--- src/rtl/shared_adder_arbiter_pkg.sv ---
// Shared definitions for the shared_adder_arbiter block: default sizes,
// grant-counter width and the result-register state encoding.
package shared_adder_arbiter_pkg;

  localparam int DEF_WIDTH = 32;
  localparam int DEF_N_REQ = 3;
  localparam int STAT_W    = 16;

  typedef enum logic {
    EMPTY = 1'b0,
    FULL  = 1'b1
  } out_state_e;

endpackage

--- src/rtl/shared_adder_arbiter_rr_arbiter.sv ---
// Round-robin arbiter: scans the request vector starting at ptr_i, wrapping
// from N_REQ-1 back to 0, and grants the first active requester.
module rr_arbiter #(
  parameter int N_REQ = 3,
  parameter int IW    = $clog2(N_REQ)
) (
  input  logic [N_REQ-1:0] req_i,
  input  logic [IW-1:0]    ptr_i,
  output logic [N_REQ-1:0] gnt_o,
  output logic [IW-1:0]    idx_o,
  output logic             any_o
);

  // Priority scan from the pointer; the first hit wins and later hits are ignored.
  always_comb begin
    int j;
    j     = 0;
    gnt_o = '0;
    idx_o = '0;
    any_o = 1'b0;
    for (int k = 0; k < N_REQ; k++) begin
      j = int'(ptr_i) + k;
      if (j >= N_REQ) j = j - N_REQ;
      if (!any_o && req_i[j]) begin
        any_o    = 1'b1;
        gnt_o[j] = 1'b1;
        idx_o    = IW'(j);
      end
    end
  end

endmodule

--- src/rtl/shared_adder_arbiter.sv ---
// shared_adder_arbiter: N_REQ requesters share one registered adder.
// A round-robin arbiter picks at most one request per cycle; the result
// register drains and refills in the same cycle when the consumer is ready.
// Optional feature: define SHARED_ADDER_ARB_STATS_EN to add per-requester
// 16-bit saturating grant counters on port stat_grants.
module shared_adder_arbiter
  import shared_adder_arbiter_pkg::*;
#(
  parameter int N_REQ = DEF_N_REQ,
  parameter int WIDTH = DEF_WIDTH,
  parameter int IW    = $clog2(N_REQ)
) (
  input  logic                   clk,
  input  logic                   reset,
  input  logic [N_REQ-1:0]       req_valid,
  input  logic [N_REQ*WIDTH-1:0] req_a,
  input  logic [N_REQ*WIDTH-1:0] req_b,
  output logic [N_REQ-1:0]       req_ready,
`ifdef SHARED_ADDER_ARB_STATS_EN
  output logic [N_REQ*STAT_W-1:0] stat_grants,
`endif
  output logic                   res_valid,
  input  logic                   res_ready,
  output logic [WIDTH-1:0]       res_sum,
  output logic                   res_carry,
  output logic [IW-1:0]          res_id
);

  out_state_e       state_q, state_d;
  logic [IW-1:0]    ptr_q, ptr_d;
  logic [WIDTH-1:0] sum_q;
  logic             carry_q;
  logic [IW-1:0]    id_q;

  logic [N_REQ-1:0] gnt;
  logic [IW-1:0]    gnt_idx;
  logic             gnt_any;
  logic             can_accept;
  logic             xfer;
  logic [WIDTH-1:0] a_sel, b_sel;
  logic [WIDTH:0]   add_full;

  rr_arbiter #(.N_REQ(N_REQ), .IW(IW)) u_arb (
    .req_i (req_valid),
    .ptr_i (ptr_q),
    .gnt_o (gnt),
    .idx_o (gnt_idx),
    .any_o (gnt_any)
  );

  // Accept when the result register is empty or is being drained this cycle;
  // nothing is accepted while reset is held.
  always_comb begin
    can_accept = (state_q == EMPTY) || res_ready;
    req_ready  = (can_accept && !reset) ? gnt : '0;
    xfer       = gnt_any && can_accept && !reset;
    a_sel      = req_a[gnt_idx*WIDTH +: WIDTH];
    b_sel      = req_b[gnt_idx*WIDTH +: WIDTH];
    add_full   = {1'b0, a_sel} + {1'b0, b_sel};
  end

  // Next-state for the result register and the round-robin pointer.
  always_comb begin
    state_d = state_q;
    ptr_d   = ptr_q;
    case (state_q)
      EMPTY:   if (xfer) state_d = FULL;
      FULL:    if (xfer) state_d = FULL;
               else if (res_ready) state_d = EMPTY;
      default: state_d = EMPTY;
    endcase
    if (xfer) ptr_d = (gnt_idx == IW'(N_REQ - 1)) ? '0 : gnt_idx + 1'b1;
  end

  // State, pointer and result registers; an accepted request loads the sum.
  always_ff @(posedge clk or posedge reset) begin
    if (reset) begin
      state_q <= EMPTY;
      ptr_q   <= '0;
      sum_q   <= '0;
      carry_q <= 1'b0;
      id_q    <= '0;
    end else begin
      state_q <= state_d;
      ptr_q   <= ptr_d;
      if (xfer) begin
        sum_q   <= add_full[WIDTH-1:0];
        carry_q <= add_full[WIDTH];
        id_q    <= gnt_idx;
      end
    end
  end

  assign res_valid = (state_q == FULL);
  assign res_sum   = sum_q;
  assign res_carry = carry_q;
  assign res_id    = id_q;

`ifdef SHARED_ADDER_ARB_STATS_EN
  logic [STAT_W-1:0] cnt_q [N_REQ];

  for (genvar i = 0; i < N_REQ; i++) begin : g_stat
    // Count transfers for requester i, sticking at all-ones.
    always_ff @(posedge clk or posedge reset) begin
      if (reset) begin
        cnt_q[i] <= '0;
      end else if (xfer && gnt_idx == IW'(i) && cnt_q[i] != {STAT_W{1'b1}}) begin
        cnt_q[i] <= cnt_q[i] + 1'b1;
      end
    end
    assign stat_grants[i*STAT_W +: STAT_W] = cnt_q[i];
  end
`endif

endmodule

--- config.mk ---
export PLATFORM = asap7
export DESIGN_NAME = shared_adder_arbiter
export DESIGN_NICKNAME = d
export VERILOG_FILES = /design/src/rtl/shared_adder_arbiter_pkg.sv /design/src/rtl/shared_adder_arbiter_rr_arbiter.sv /design/src/rtl/shared_adder_arbiter.sv
export SDC_FILE = /design/constraint.sdc
export NUM_CORES = 1
export LEC_CHECK = 0
export BUFFER_PORTS_ARGS = -buffer_cell BUFx2_ASAP7_75t_R
export CAP_MARGIN = 0
export CORE_MARGIN = 3
export CORE_UTILIZATION = 32
export CORNER = BC
export CTS_CLUSTER_SIZE = 40
export DETAILED_ROUTE_END_ITERATION = 8
export PLACE_DENSITY_LB_ADDON = 0.12
export RECOVER_POWER = 25
export SYNTH_ARGS = -nofsm -noshare
export SYNTH_HDL_FRONTEND = slang
export SYNTH_HIERARCHICAL = 1
export SYNTH_MINIMUM_KEEP_SIZE = 0
export SYNTH_SLANG_ARGS = --single-unit
--- constraint.sdc ---
# times in ps, capacitances in fF
create_clock -name clk -period 400 [get_ports clk]
set_input_delay 60 -clock clk [delete_from_list [all_inputs] [get_ports clk]]
set_output_delay 60 -clock clk [all_outputs]
set_load 2 [all_outputs]
==> impl_results.md, run 1 <==
- Hpwl dp: 2.97 mm
- Synth top area share: 15.3%
- Die X-Extent: 23.1 um
- Largest net degree at the start of global routing: 39
- Ratio of cells with drive above 1 in the final layout: 59.4%
- First-pass DRT Iterations: 4
- Max IR drop VDD: 3.20 mV
- Die Area: 535 um^2
- FF+latch count, synth: 38
- Max-cap violations: 0
- Slew Limit Fails: 0
- Post-layout util: 44.4%
- Synth Cell Area: 94.0 um^2
- Setup-failing EPs final: 0
- Worst Tran Pin Value: 133 ps
- Area Growth Syn to Fin: 35.1%
- Wirelength, routed: 3.32 mm
- # clock sinks: 38
- CTS tree: built
- Clock slew at reported path FFs: 18 ps
- CP arrival: 432 ps
- Cell count after synthesis: 803
- Top post-synthesis cells by area: DFFASRHQNx1 (15%), AO21x1 (6.6%), XNOR2x2 (6.5%)
- Post-Route Skew: 2.97 ps
- Ports: 237
- Root buffer cell: BUFx4
- Most frequent cells in the layout: BUFx2 (237), BUFx3 (125), INVx1 (92)
- Number of port buffers: 236
- M4 WL post-DR: 573 um
- Fillers: 1627
- Fin crit period: 392 ps
- Skew-Pair Late Insertion Delay: 43 ps
- Pwr dens: 16600 nW/um^2
- Layout Nets: 1382
- Site row count: 62
- Num CTS Buffers: 5
- M2 wire length: 1.25 mm
- First-pass GRT wire length: 4.80 mm
- Final Hold Fails: 0
- Area occupied by multi-input gates: 70.9 um^2
- WP data required: 440 ps
- Total of warnings raised by yosys: 33
- Design Area, Final: 127 um^2
- Worst setup SP type: register
- Synth cell types: 44
- Synth area leader: DFFASRHQNx1
- Post-CTS Hold Fix Bufs: 0
- Grt total ovfl: 0
- Highest routing layer actually used: M5
- Setup crit end kind: register
- DR vias: 8634
- FF/Latch Area: 14.4 um^2
- Syn_area_per_cell: 0.117 um^2
- DRC viols: 0
- Antenna viol nets, final: 0
- # diodes: 0
- Clock buffer depth: 2
- Status: completed
- Final Cycle Share: 98.0%
- RSZ-0062 raised after global routing: yes
- DRT iter0 DRCs: 206
- Dpl cell area: 125 um^2
- Setup CP Type: register to register
- Vias in the first global route: 8192
- Seq/Total Area, Yosys: 15.3%
- Core area: 286 um^2
- Leakage power: 80.0 nW
- Final Power: 2.10 mW
- Final TNS setup: 0 ps
- Placer Congestion: 0.549
- Routed wire length per instance: 2.54 um
- Max-slew headroom: 58.5%
- Initial Util: 32.9%
- Crit-path max FO: 16
- Hold Path Class: input port to register
- DR vias/cell: 6.60
- Max H-tree Level: 2
- Total GRT Usage: 7.23%
- Commonest non-fill, non-tap cell in the layout: BUFx2
- Max Clock Freq: 2550 MHz
- DR WL M3: 1.23 mm
- Die boundary height: 23.1 um
==> sequential cells by signal, summed over array words and instances, names as in the netlist <==
| signal | count |
|---|---|
| ptr_q | 2 |
| res_carry | 1 |
| res_id | 2 |
| res_sum | 32 |
| res_valid | 1 |
==> layout make-up <==
type / count / area share (%)
inverters: 98 / 3.45
multi-input cells: 621 / 55.9
flip-flops and latches: 38 / 11.3
well taps: 124 / 2.85
clock buffers: 6 / 0.540
repair buffers: 381 / 24.5
tie cells: 38 / 1.31
clock inverters: 2 / 0.115
==> per-layer routing <==
layer	vias up	track usage [%]
M1	3530	-
M2	4508	15.2
M3	473	11.4
M4	123	5.93
M5	0	3.58
M6	0	0
M7	-	0
==> Yosys cell counts (all sizes together) <==
master and number:
AND3 14, AND2 60, MAJ 32, XNOR2 46, AO32 2, AND5 1, NOR2 11, NAND3 3
OR2 38, AOI22 16, OA22 1, AO221 1, OR5 6, INV 98, FA 1, AOI211 3
OAI21 15, AO211 2, TIEHI 1, OR3 9, OR4 36, OA211 43, DFFASRHQN 38, NAND2 56
AO31 2, AO222 1, AND4 5, BUF 45, OA21 44, XOR2 25, OAI22 2, AO22 17
OA31 15, AOI221 3, AO21 72, AOI21 39
==> through the flow <==
| stage | hold slack [ps] | setup WS (ps) | cells |
|---|---|---|---|
| 5_1_grt | 19.8 | -4.12 | 1308 |
| 3_5_place_dp | 39.9 | -20.8 | 1295 |
| 2_1_floorplan | 38.1 | -2.61 | 840 |
| 3_3_place_gp | 39.8 | -18.6 | 1295 |
| 6_report | 21.9 | 8.14 | 1308 |
| 4_1_cts | 20.8 | 2.77 | 1306 |
==> critical path: stages (launching register included) <==
cell and delay [ps]:
DFFASRHQNx1 47, INVx2 9, INVx2 9, AO21x1 15, AOI221x1 14, BUFx6f 18
BUFx6f 18, BUFx12f 17, NAND2x1 12, OA211x2 21, OR2x2 17, XNOR2x2 33
OR4x1 35, OA21x2 22, OA21x2 16, OA211x2 27, OR5x1 32, AND3x2 14
==> where the power goes <==
part / switching, mW / total, mW / internal [mW]
sequential: 0.0232 / 0.266 / 0.242
combinational: 0.777 / 1.74 / 0.966
clock: 0.0507 / 0.0945 / 0.0438
total: 0.851 / 2.10 / 1.25
==> cells by family (layout without fill, tap and decap cells) <==
| kind of cell | count (synthesis) | count (layout) | synth area share (%) |
|---|---|---|---|
| simple gates | 239 | 239 | 23.4 |
| xor+xnor | 71 | 71 | 12.2 |
| buf+inv | 143 | 487 | 9.20 |
| flops | 38 | 38 | 15.3 |
| fa+ha+maj | 33 | 33 | 4.69 |
| compound gates | 278 | 278 | 35.1 |
| other cells | 1 | 38 | 0.0465 |
==> path summary, 6_finish.rpt <==
| check | startpoint | endpoint | slack, ps | cells past startpoint |
|---|---|---|---|---|
| min in group asynchronous | reset | res_sum[10]$_DFFE_PP0P_ | 55 | 3 |
| hold / removal | res_ready | res_valid$_DFF_PP0_ | 22 | 2 |
| max in group asynchronous | reset | res_carry$_DFFE_PP0P_ | 315 | 3 |
| setup / recovery | ptr_q[0]$_DFFE_PP0P_ | res_sum[30]$_DFFE_PP0P_ | 8 | 17 |
| setup reg to reg | ptr_q[0]$_DFFE_PP0P_ | res_sum[30]$_DFFE_PP0P_ | 8 | 17 |
| hold reg to reg | res_sum[7]$_DFFE_PP0P_ | res_sum[7]$_DFFE_PP0P_ | 40 | 1 |
==> what timing repair did <==
item / 4_1_cts / 5_1_grt
setup endpoints to repair: 12 / 18
gates resized for setup: 1 / 18
setup buffers: 2 / 1
pin swaps: 0 / 4
gates cloned: 1 / 1
Note: power is estimated with default switching activity, not from simulation.
==> inputs of run 2 (changes only) <==
Settings changed: CORE_MARGIN 3 to 2, PLACE_DENSITY set to 0.68, PLACE_DENSITY_LB_ADDON 0.12 to unset.
==> impl_results.md, run 2 (synthesized netlist as in run 1, its figures left out) <==
- Most frequent cells in the layout: BUFx2 (237), BUFx3 (110), INVx1 (92) (was BUFx2 (237), BUFx3 (125), INVx1 (92))
- Post-layout util: 44.0% (was 44.4%)
- Fillers: 1511 (was 1627)
- Worst R2R Path Depth: 15 (was 17)
- Hpwl dp: 2.60 mm (was 2.97 mm)
- Area Growth Syn to Fin: 33.6% (was 35.1%)
- Ports: 237 (unchanged)
- Slew Limit Fails: 0 (unchanged)
- Leakage power: 79.0 nW (was 80.0 nW)
- RSZ-0062 raised after global routing: yes (unchanged)
- First-pass DRT Iterations: 4 (unchanged)
- Largest net degree at the start of global routing: 39 (unchanged)
- Commonest non-fill, non-tap cell in the layout: BUFx2 (unchanged)
- Max H-tree Level: 2 (unchanged)
- Routed wire length per instance: 2.25 um (was 2.54 um)
- CTS tree: built (unchanged)
- Setup crit end kind: register (unchanged)
- Die X-Extent: 21.1 um (was 23.1 um)
- Root buffer cell: BUFx4 (unchanged)
- Grt total ovfl: 0 (unchanged)
- Clock buffer depth: 2 (unchanged)
- Clock slew at reported path FFs: 16 ps (was 18 ps)
- Max-slew headroom: 58.4% (was 58.5%)
- DR vias/cell: 6.86 (was 6.60)
- Hold Path Class: input port to register (unchanged)
- Setup-failing EPs final: 0 (unchanged)
- Vias in the first global route: 8248 (was 8192)
- First-pass GRT wire length: 4.35 mm (was 4.80 mm)
- Crit-path max FO: 34 (was 16)
- Worst setup SP type: register (unchanged)
- Number of port buffers: 236 (unchanged)
- Antenna viol nets, final: 0 (unchanged)
- Fin crit period: 395 ps (was 392 ps)
- WP data required: 439 ps (was 440 ps)
- R2R Path End: res_sum[30]$_DFFE_PP0P_ (unchanged)
- Status: completed (unchanged)
- RR Startpoint: ptr_q[0]$_DFFE_PP0P_ (unchanged)
- Max IR drop VDD: 3.33 mV (was 3.20 mV)
- Final Cycle Share: 98.7% (was 98.0%)
- Crit path from: ptr_q[0]$_DFFE_PP0P_ (unchanged)
- Max-cap violations: 0 (unchanged)
- Num CTS Buffers: 5 (unchanged)
- Initial Util: 32.9% (unchanged)
- CP Capture Point: res_sum[30]$_DFFE_PP0P_ (unchanged)
- Total GRT Usage: 7.54% (was 7.23%)
- Ratio of cells with drive above 1 in the final layout: 58.7% (was 59.4%)
- # clock sinks: 38 (unchanged)
- Wirelength, routed: 2.91 mm (was 3.32 mm)
- Placer Congestion: 0.569 (was 0.549)
- Number of flip-flops under the largest register name: 32 (unchanged)
- Worst R2R Setup Slack: 5 ps (was 8 ps)
- Final TNS setup: 0 ps (unchanged)
- Site row count: 62 (unchanged)
- DRC viols: 0 (unchanged)
- Skew-Pair Late Insertion Delay: 41 ps (was 43 ps)
- Worst Tran Pin Value: 133 ps (about the same)
- Setup CP Type: register to register (unchanged)
- Max Clock Freq: 2530 MHz (was 2550 MHz)
- Final Hold Fails: 0 (unchanged)
- Layout Nets: 1368 (was 1382)
- DR vias: 8868 (was 8634)
- Post-CTS Hold Fix Bufs: 0 (unchanged)
- DRT iter0 DRCs: 221 (was 206)
- Post-Route Skew: 1.65 ps (was 2.97 ps)
- # diodes: 0 (unchanged)
- Die Area: 447 um^2 (was 535 um^2)
- Pwr dens: 16500 nW/um^2 (was 16600 nW/um^2)
- Die boundary height: 21.1 um (was 23.1 um)
- CP arrival: 433 ps (was 432 ps)
- Core area: 286 um^2 (unchanged)
==> run 2: cell types whose count changed in the layout (fill, tap and decap cells not counted), sizes merged <==
cell  change
INV       -1
BUF      -14
==> run 2: final cells by class <==
type,count,area (um^2),area share (%)
Clock buffer,6,0.685,0.546
Sequential cell,38,14.4,11.5
Clock inverter,1,0.0729,0.0580
Tap cell,124,3.62,2.88
Multi-Input combinational cell,621,70.9,56.5
Timing Repair Buffer,367,29.9,23.8
Tie cell,38,1.66,1.32
Inverter,98,4.37,3.48
==> run 2: where the power goes <==
| group | internal, mW | total [mW] | switching [mW] |
|---|---|---|---|
| clock network | 0.0425 | 0.0900 | 0.0474 |
| registers | 0.243 | 0.266 | 0.0233 |
| logic | 0.952 | 1.72 | 0.770 |
| total | 1.24 | 2.08 | 0.841 |
==> run 2: worst min path at each step <==
| stage | startpoint | endpoint | slack, ps | cells past startpoint |
|---|---|---|---|---|
| floorplan | res_sum[7]$_DFFE_PP0P_ | res_sum[7]$_DFFE_PP0P_ | 38 | 1 |
| global placement | res_sum[7]$_DFFE_PP0P_ | res_sum[7]$_DFFE_PP0P_ | 40 | 1 |
| detailed placement | res_sum[7]$_DFFE_PP0P_ | res_sum[7]$_DFFE_PP0P_ | 41 | 1 |
| CTS | res_ready | res_valid$_DFF_PP0_ | 23 | 2 |
| global route | res_ready | res_valid$_DFF_PP0_ | 23 | 2 |
| finish | res_ready | res_valid$_DFF_PP0_ | 24 | 2 |
==> run 2: through the flow <==
stage | setup WS, ps | total power [mW] | hold WS, ps | instances | area (um^2)
floorplan | -2.61 | 1.52 | 38.1 | 840 | 95.8
detailed placement | -5.85 | 1.99 | 40.7 | 1284 | 125
global placement | -6.09 | 1.98 | 40.0 | 1284 | 125
finish | 5.27 | 2.08 | 24.5 | 1293 | 126
global route | -1.35 | 2.16 | 22.6 | 1293 | 126
CTS | 3.56 | 2.08 | 23.1 | 1291 | 125
==> run 2: layer usage <==
metal / part of all wire (%) / GRT usage, % / up-vias / wire length (um)
M1: - / - / 3499 / -
M2: 37 / 16.0 / 4633 / 1080
M3: 41 / 13.2 / 586 / 1190
M4: 15 / 4.62 / 148 / 428
M5: 7.4 / 3.44 / 2 / 214
M6: 0 / 0 / 0 / 0
M7: 0 / 0 / - / 0
==> run 2: critical path, stage by stage (launching register included) <==
cell and delay [ps]:
DFFASRHQNx1 46, INVx2 9, INVx2 9, AO21x1 14
AOI221x1 15, BUFx6f 19, BUFx6f 17, NAND2x1 20
OA211x2 23, OR2x2 17, XNOR2x2 30, OR4x1 38
OR5x1 33, OA211x2 33, OR5x1 32, AND3x2 13
==> run 2: what timing repair did <==
item | CTS | global route
setup endpoints to repair | 0 | 12
resized for setup | 0 | 4
setup buffers | 0 | 2
==> inputs of run 3 (changes only) <==
Settings changed: ABC_AREA set to 1, PLACE_DENSITY 0.68 to 0.66.
==> impl_results.md, run 3 <==
- Status: complete, but fails checks (was completed)
- Failing checks: negative setup slack
- Layout Nets: 1817 (was 1368)
- Compound-Gate Fraction of Synth Area: 25.3% (was 35.1%)
- Largest net degree at the start of global routing: 60 (was 39)
- CP max stage cell: DFFASRHQNx1 (unchanged)
- CP arrival: 448 ps (was 433 ps)
- Setup crit end kind: register (unchanged)
- CP Capture Point: res_sum[21]$_DFFE_PP0P_ (was res_sum[30]$_DFFE_PP0P_)
- DRC viols: 0 (unchanged)
- Max H-tree Level: 2 (unchanged)
- Max Clock Freq: 2390 MHz (was 2530 MHz)
- Routed wire length per instance: 2.07 um (was 2.25 um)
- Num CTS Buffers: 5 (unchanged)
- First-pass DRT Iterations: 4 (unchanged)
- Post-CTS Hold Fix Bufs: 0 (unchanged)
- First-pass GRT wire length: 5.63 mm (was 4.35 mm)
- Synth area leader: NAND2x1 (was DFFASRHQNx1)
- CTS tree: built (unchanged)
- Largest family of logic cells by synthesized area: simple AND/OR/NAND/NOR gates (was compound AO/OA/AOI/OAI gates)
- Final Cycle Share: 105% (was 98.7%)
- XOR/XNOR Fraction of Synth Area: 8.28% (was 12.2%)
- DR WL M3: 1.68 mm (was 1.19 mm)
- Setup CP Type: register to register (unchanged)
- Async SR Flop Fraction: 100% (unchanged)
- Fin worst setup slack: -18.1 ps (was 5.27 ps)
- M4 WL post-DR: 439 um (was 428 um)
- Post-synthesis adder-cell area fraction: 0.269% (was 4.69%)
- Die X-Extent: 23.7 um (was 21.1 um)
- Max-cap violations: 0 (unchanged)
- Total GRT Usage: 7.85% (was 7.54%)
- DR vias/cell: 6.11 (was 6.86)
- Worst Tran Pin Value: 192 ps (was 133 ps)
- RR Startpoint: ptr_q[0]$_DFFE_PP0P_ (unchanged)
- Post-Route Skew: 3.09 ps (was 1.65 ps)
- Ports: 237 (unchanged)
- Most common cell in the synthesized netlist: NAND2x1 (was INVx1)
- Fillers: 2048 (was 1511)
- Ratio of cells with drive above 1 in the final layout: 45.3% (was 58.7%)
- Initial Util: 32.6% (was 32.9%)
- # clock sinks: 38 (unchanged)
- Main synth FF type: DFFASRHQNx1 (unchanged)
- R2R Path End: res_sum[21]$_DFFE_PP0P_ (was res_sum[30]$_DFFE_PP0P_)
- Total of warnings raised by yosys: 33 (unchanged)
- Syn_area_per_cell: 0.111 um^2 (was 0.117 um^2)
- Site row count: 72 (was 62)
- Core area: 382 um^2 (was 286 um^2)
- RSZ-0062 raised after global routing: yes (unchanged)
- Placer Congestion: 0.589 (was 0.569)
- DR vias: 10.8k (was 8868)
- Worst R2R Setup Slack: -18 ps (was 5 ps)
- Skew-Pair Late Insertion Delay: 44 ps (was 41 ps)
- Synth top area share: 16.5% (was 15.3%)
- Vias in the first global route: 10.4k (was 8248)
- Final TNS setup: -333 ps (was 0 ps)
- Root buffer cell: BUFx4 (unchanged)
- Hold Path Class: input port to async pin (was input port to register)
- Number of port buffers: 236 (unchanged)
- Slew Limit Fails: 0 (unchanged)
- Area Growth Syn to Fin: 37.4% (was 33.6%)
- FF+latch count, synth: 38 (unchanged)
- Crit-path max FO: 7 (was 34)
- Seq/Total Area, Yosys: 11.6% (was 15.3%)
- Worst R2R Path Depth: 23 (was 15)
- Max-slew headroom: 40.0% (was 58.4%)
- Worst setup SP type: register (unchanged)
- Clock slew at reported path FFs: 20 ps (was 16 ps)
- DRT iter0 DRCs: 195 (was 221)
- Crit path from: ptr_q[0]$_DFFE_PP0P_ (unchanged)
- Most frequent cells in the layout: BUFx2 (237), NAND2x1 (219), BUFx3 (207) (was BUFx2 (237), BUFx3 (110), INVx1 (92))
- Final Hold Fails: 0 (unchanged)
- Grt total ovfl: 0 (unchanged)
- CP cell instances: INVx2 > BUFx3 > NOR2x2 > NAND2x1 > NAND2x1 > NOR2x1 > NOR2x1 > AOI21x1 > NAND2x2 > INVx4 > BUFx4f > BUFx4f > AND3x1 > NOR2x2 > XNOR2x2 > NOR2x2 > NAND2x2 > INVx2 > AOI21x1 > AOI21x1 > NOR3x1 > OAI21x1 > NAND2x1 (was INVx2 > INVx2 > AO21x1 > AOI221x1 > BUFx6f > BUFx6f > NAND2x1 > OA211x2 > OR2x2 > XNOR2x2 > OR4x1 > OR5x1 > OA211x2 > OR5x1 > AND3x2)
- Die Area: 563 um^2 (was 447 um^2)
- Setup-failing EPs final: 27 (was 0)
- Number of flip-flops under the largest register name: 32 (unchanged)
- M2 wire length: 1.38 mm (was 1.08 mm)
- Simple-gate share of the synthesized area: 44.0% (was 23.4%)
- Synth Cell Area: 125 um^2 (was 94.0 um^2)
- Synth cell types: 40 (was 44)
- Hpwl dp: 3.28 mm (was 2.60 mm)
- Commonest non-fill, non-tap cell in the layout: BUFx2 (unchanged)
- Top post-synthesis cells by area: NAND2x1 (16%), AOI21x1 (14%), DFFASRHQNx1 (12%) (was DFFASRHQNx1 (15%), AO21x1 (6.6%), XNOR2x2 (6.5%))
- Antenna viol nets, final: 0 (unchanged)
- WP data required: 430 ps (was 439 ps)
- # diodes: 0 (unchanged)
- Clock buffer depth: 2 (unchanged)
- Post-synth top cells: NAND2x1 (235), AOI21x1 (154), NOR2x1 (153), INVx1 (114), OAI21x1 (85) (was INVx1 (93), AO21x1 (71), AND2x2 (60), NAND2x1 (56), OA21x2 (44))
- Largest stage delay, worst path: 48 ps (was 46 ps)
- Fin crit period: 418 ps (was 395 ps)
- Die boundary height: 23.7 um (was 21.1 um)
- Cell count after synthesis: 1127 (was 803)
- Wirelength, routed: 3.66 mm (was 2.91 mm)
run 3: cell types whose count changed after synthesis, sizes merged, moves of 31 or more:
cell,change
OA21,-44
MAJ,-31
AND3,+42
NOR2,+185
INV,+50
OR4,-36
AO21,-48
AOI21,+115
OAI21,+70
OR2,-36
AND2,-51
NAND2,+211
OA211,-40
run 3: how the worst min path moves through the flow:
stage | cells after the start | from | end | slack, ps
final | 2 | reset | ptr_q[0]$_DFFE_PP0P_ | 28
after global placement | 1 | res_carry$_DFFE_PP0P_ | res_carry$_DFFE_PP0P_ | 41
after detailed placement | 1 | res_carry$_DFFE_PP0P_ | res_carry$_DFFE_PP0P_ | 40
after CTS | 2 | reset | ptr_q[0]$_DFFE_PP0P_ | 27
after global routing | 2 | reset | ptr_q[0]$_DFFE_PP0P_ | 28
after floorplan | 1 | res_carry$_DFFE_PP0P_ | res_carry$_DFFE_PP0P_ | 38
run 3: kinds of logic (layout without fill, tap and decap cells):
| kind of cell | after synthesis | count (layout) |
|---|---|---|
| AOI/OAI and AO/OA | 274 | 274 |
| buffers and inverters | 191 | 646 |
| DFF | 38 | 38 |
| xor gates and xnor gates | 64 | 64 |
| other | 1 | 38 |
| adders and majority gates | 2 | 2 |
| and+or+nand+nor | 557 | 557 |
run 3: routing by layer:
| metal | global-route usage (%) | vias up | part of all wire [%] |
|---|---|---|---|
| M1 | - | 4502 | - |
| M3 | 15.3 | 517 | 46 |
| M2 | 17.2 | 5632 | 38 |
| M5 | 2.04 | 0 | 4.2 |
| M7 | 0 | - | 0 |
| M4 | 3.75 | 123 | 12 |
| M6 | 0 | 0 | 0 |
run 3: cell type report:
type	count	area [um^2]	share of cell area [%]
Tie cell	38	1.66	0.971
Multi-Input combinational cell	897	100	58.6
Clock inverter	3	0.248	0.145
Timing Repair Buffer	490	42.7	24.9
Clock buffer	5	0.510	0.298
Inverter	148	7.20	4.21
Tap cell	144	4.20	2.45
Sequential cell	38	14.4	8.41
run 3: worst max-delay path: cells and delay by family, from the launching register on:
kind	cells	cell delay (ps)
XOR/XNOR	1	29
AND/OR/NAND/NOR	12	159
buffers and inverters	6	100
AO/OA/AOI/OAI	4	57
flip-flops	1	48
run 3: per-stage QoR:
stage | cell area, um^2 | utilization, % | instances | setup WS, ps | hold WS (ps)
floorplan | 126 | - | 1164 | -19.3 | 38.3
global placement | 162 | 42.4 | 1719 | -22.4 | 41.0
detailed placement | 162 | 42.4 | 1719 | -29.0 | 40.1
CTS | 168 | 44.0 | 1747 | -13.8 | 26.9
global route | 171 | 44.8 | 1763 | -37.1 | 27.6
finish | 171 | 44.8 | 1763 | -18.1 | 28.1
run 3: what timing repair did:
| action | in CTS | in global routing |
|---|---|---|
| setup buffers | 14 | 14 |
| setup endpoints to repair | 28 | 28 |
| hold endpoints to repair | 0 | 0 |
| pin swaps | 62 | 37 |
| gates resized for setup | 60 | 26 |
| cloned | 6 | 2 |
Power of run 3 is not shown: default switching activity piles up to over one toggle a cycle in this logic, so the estimate is an artifact.
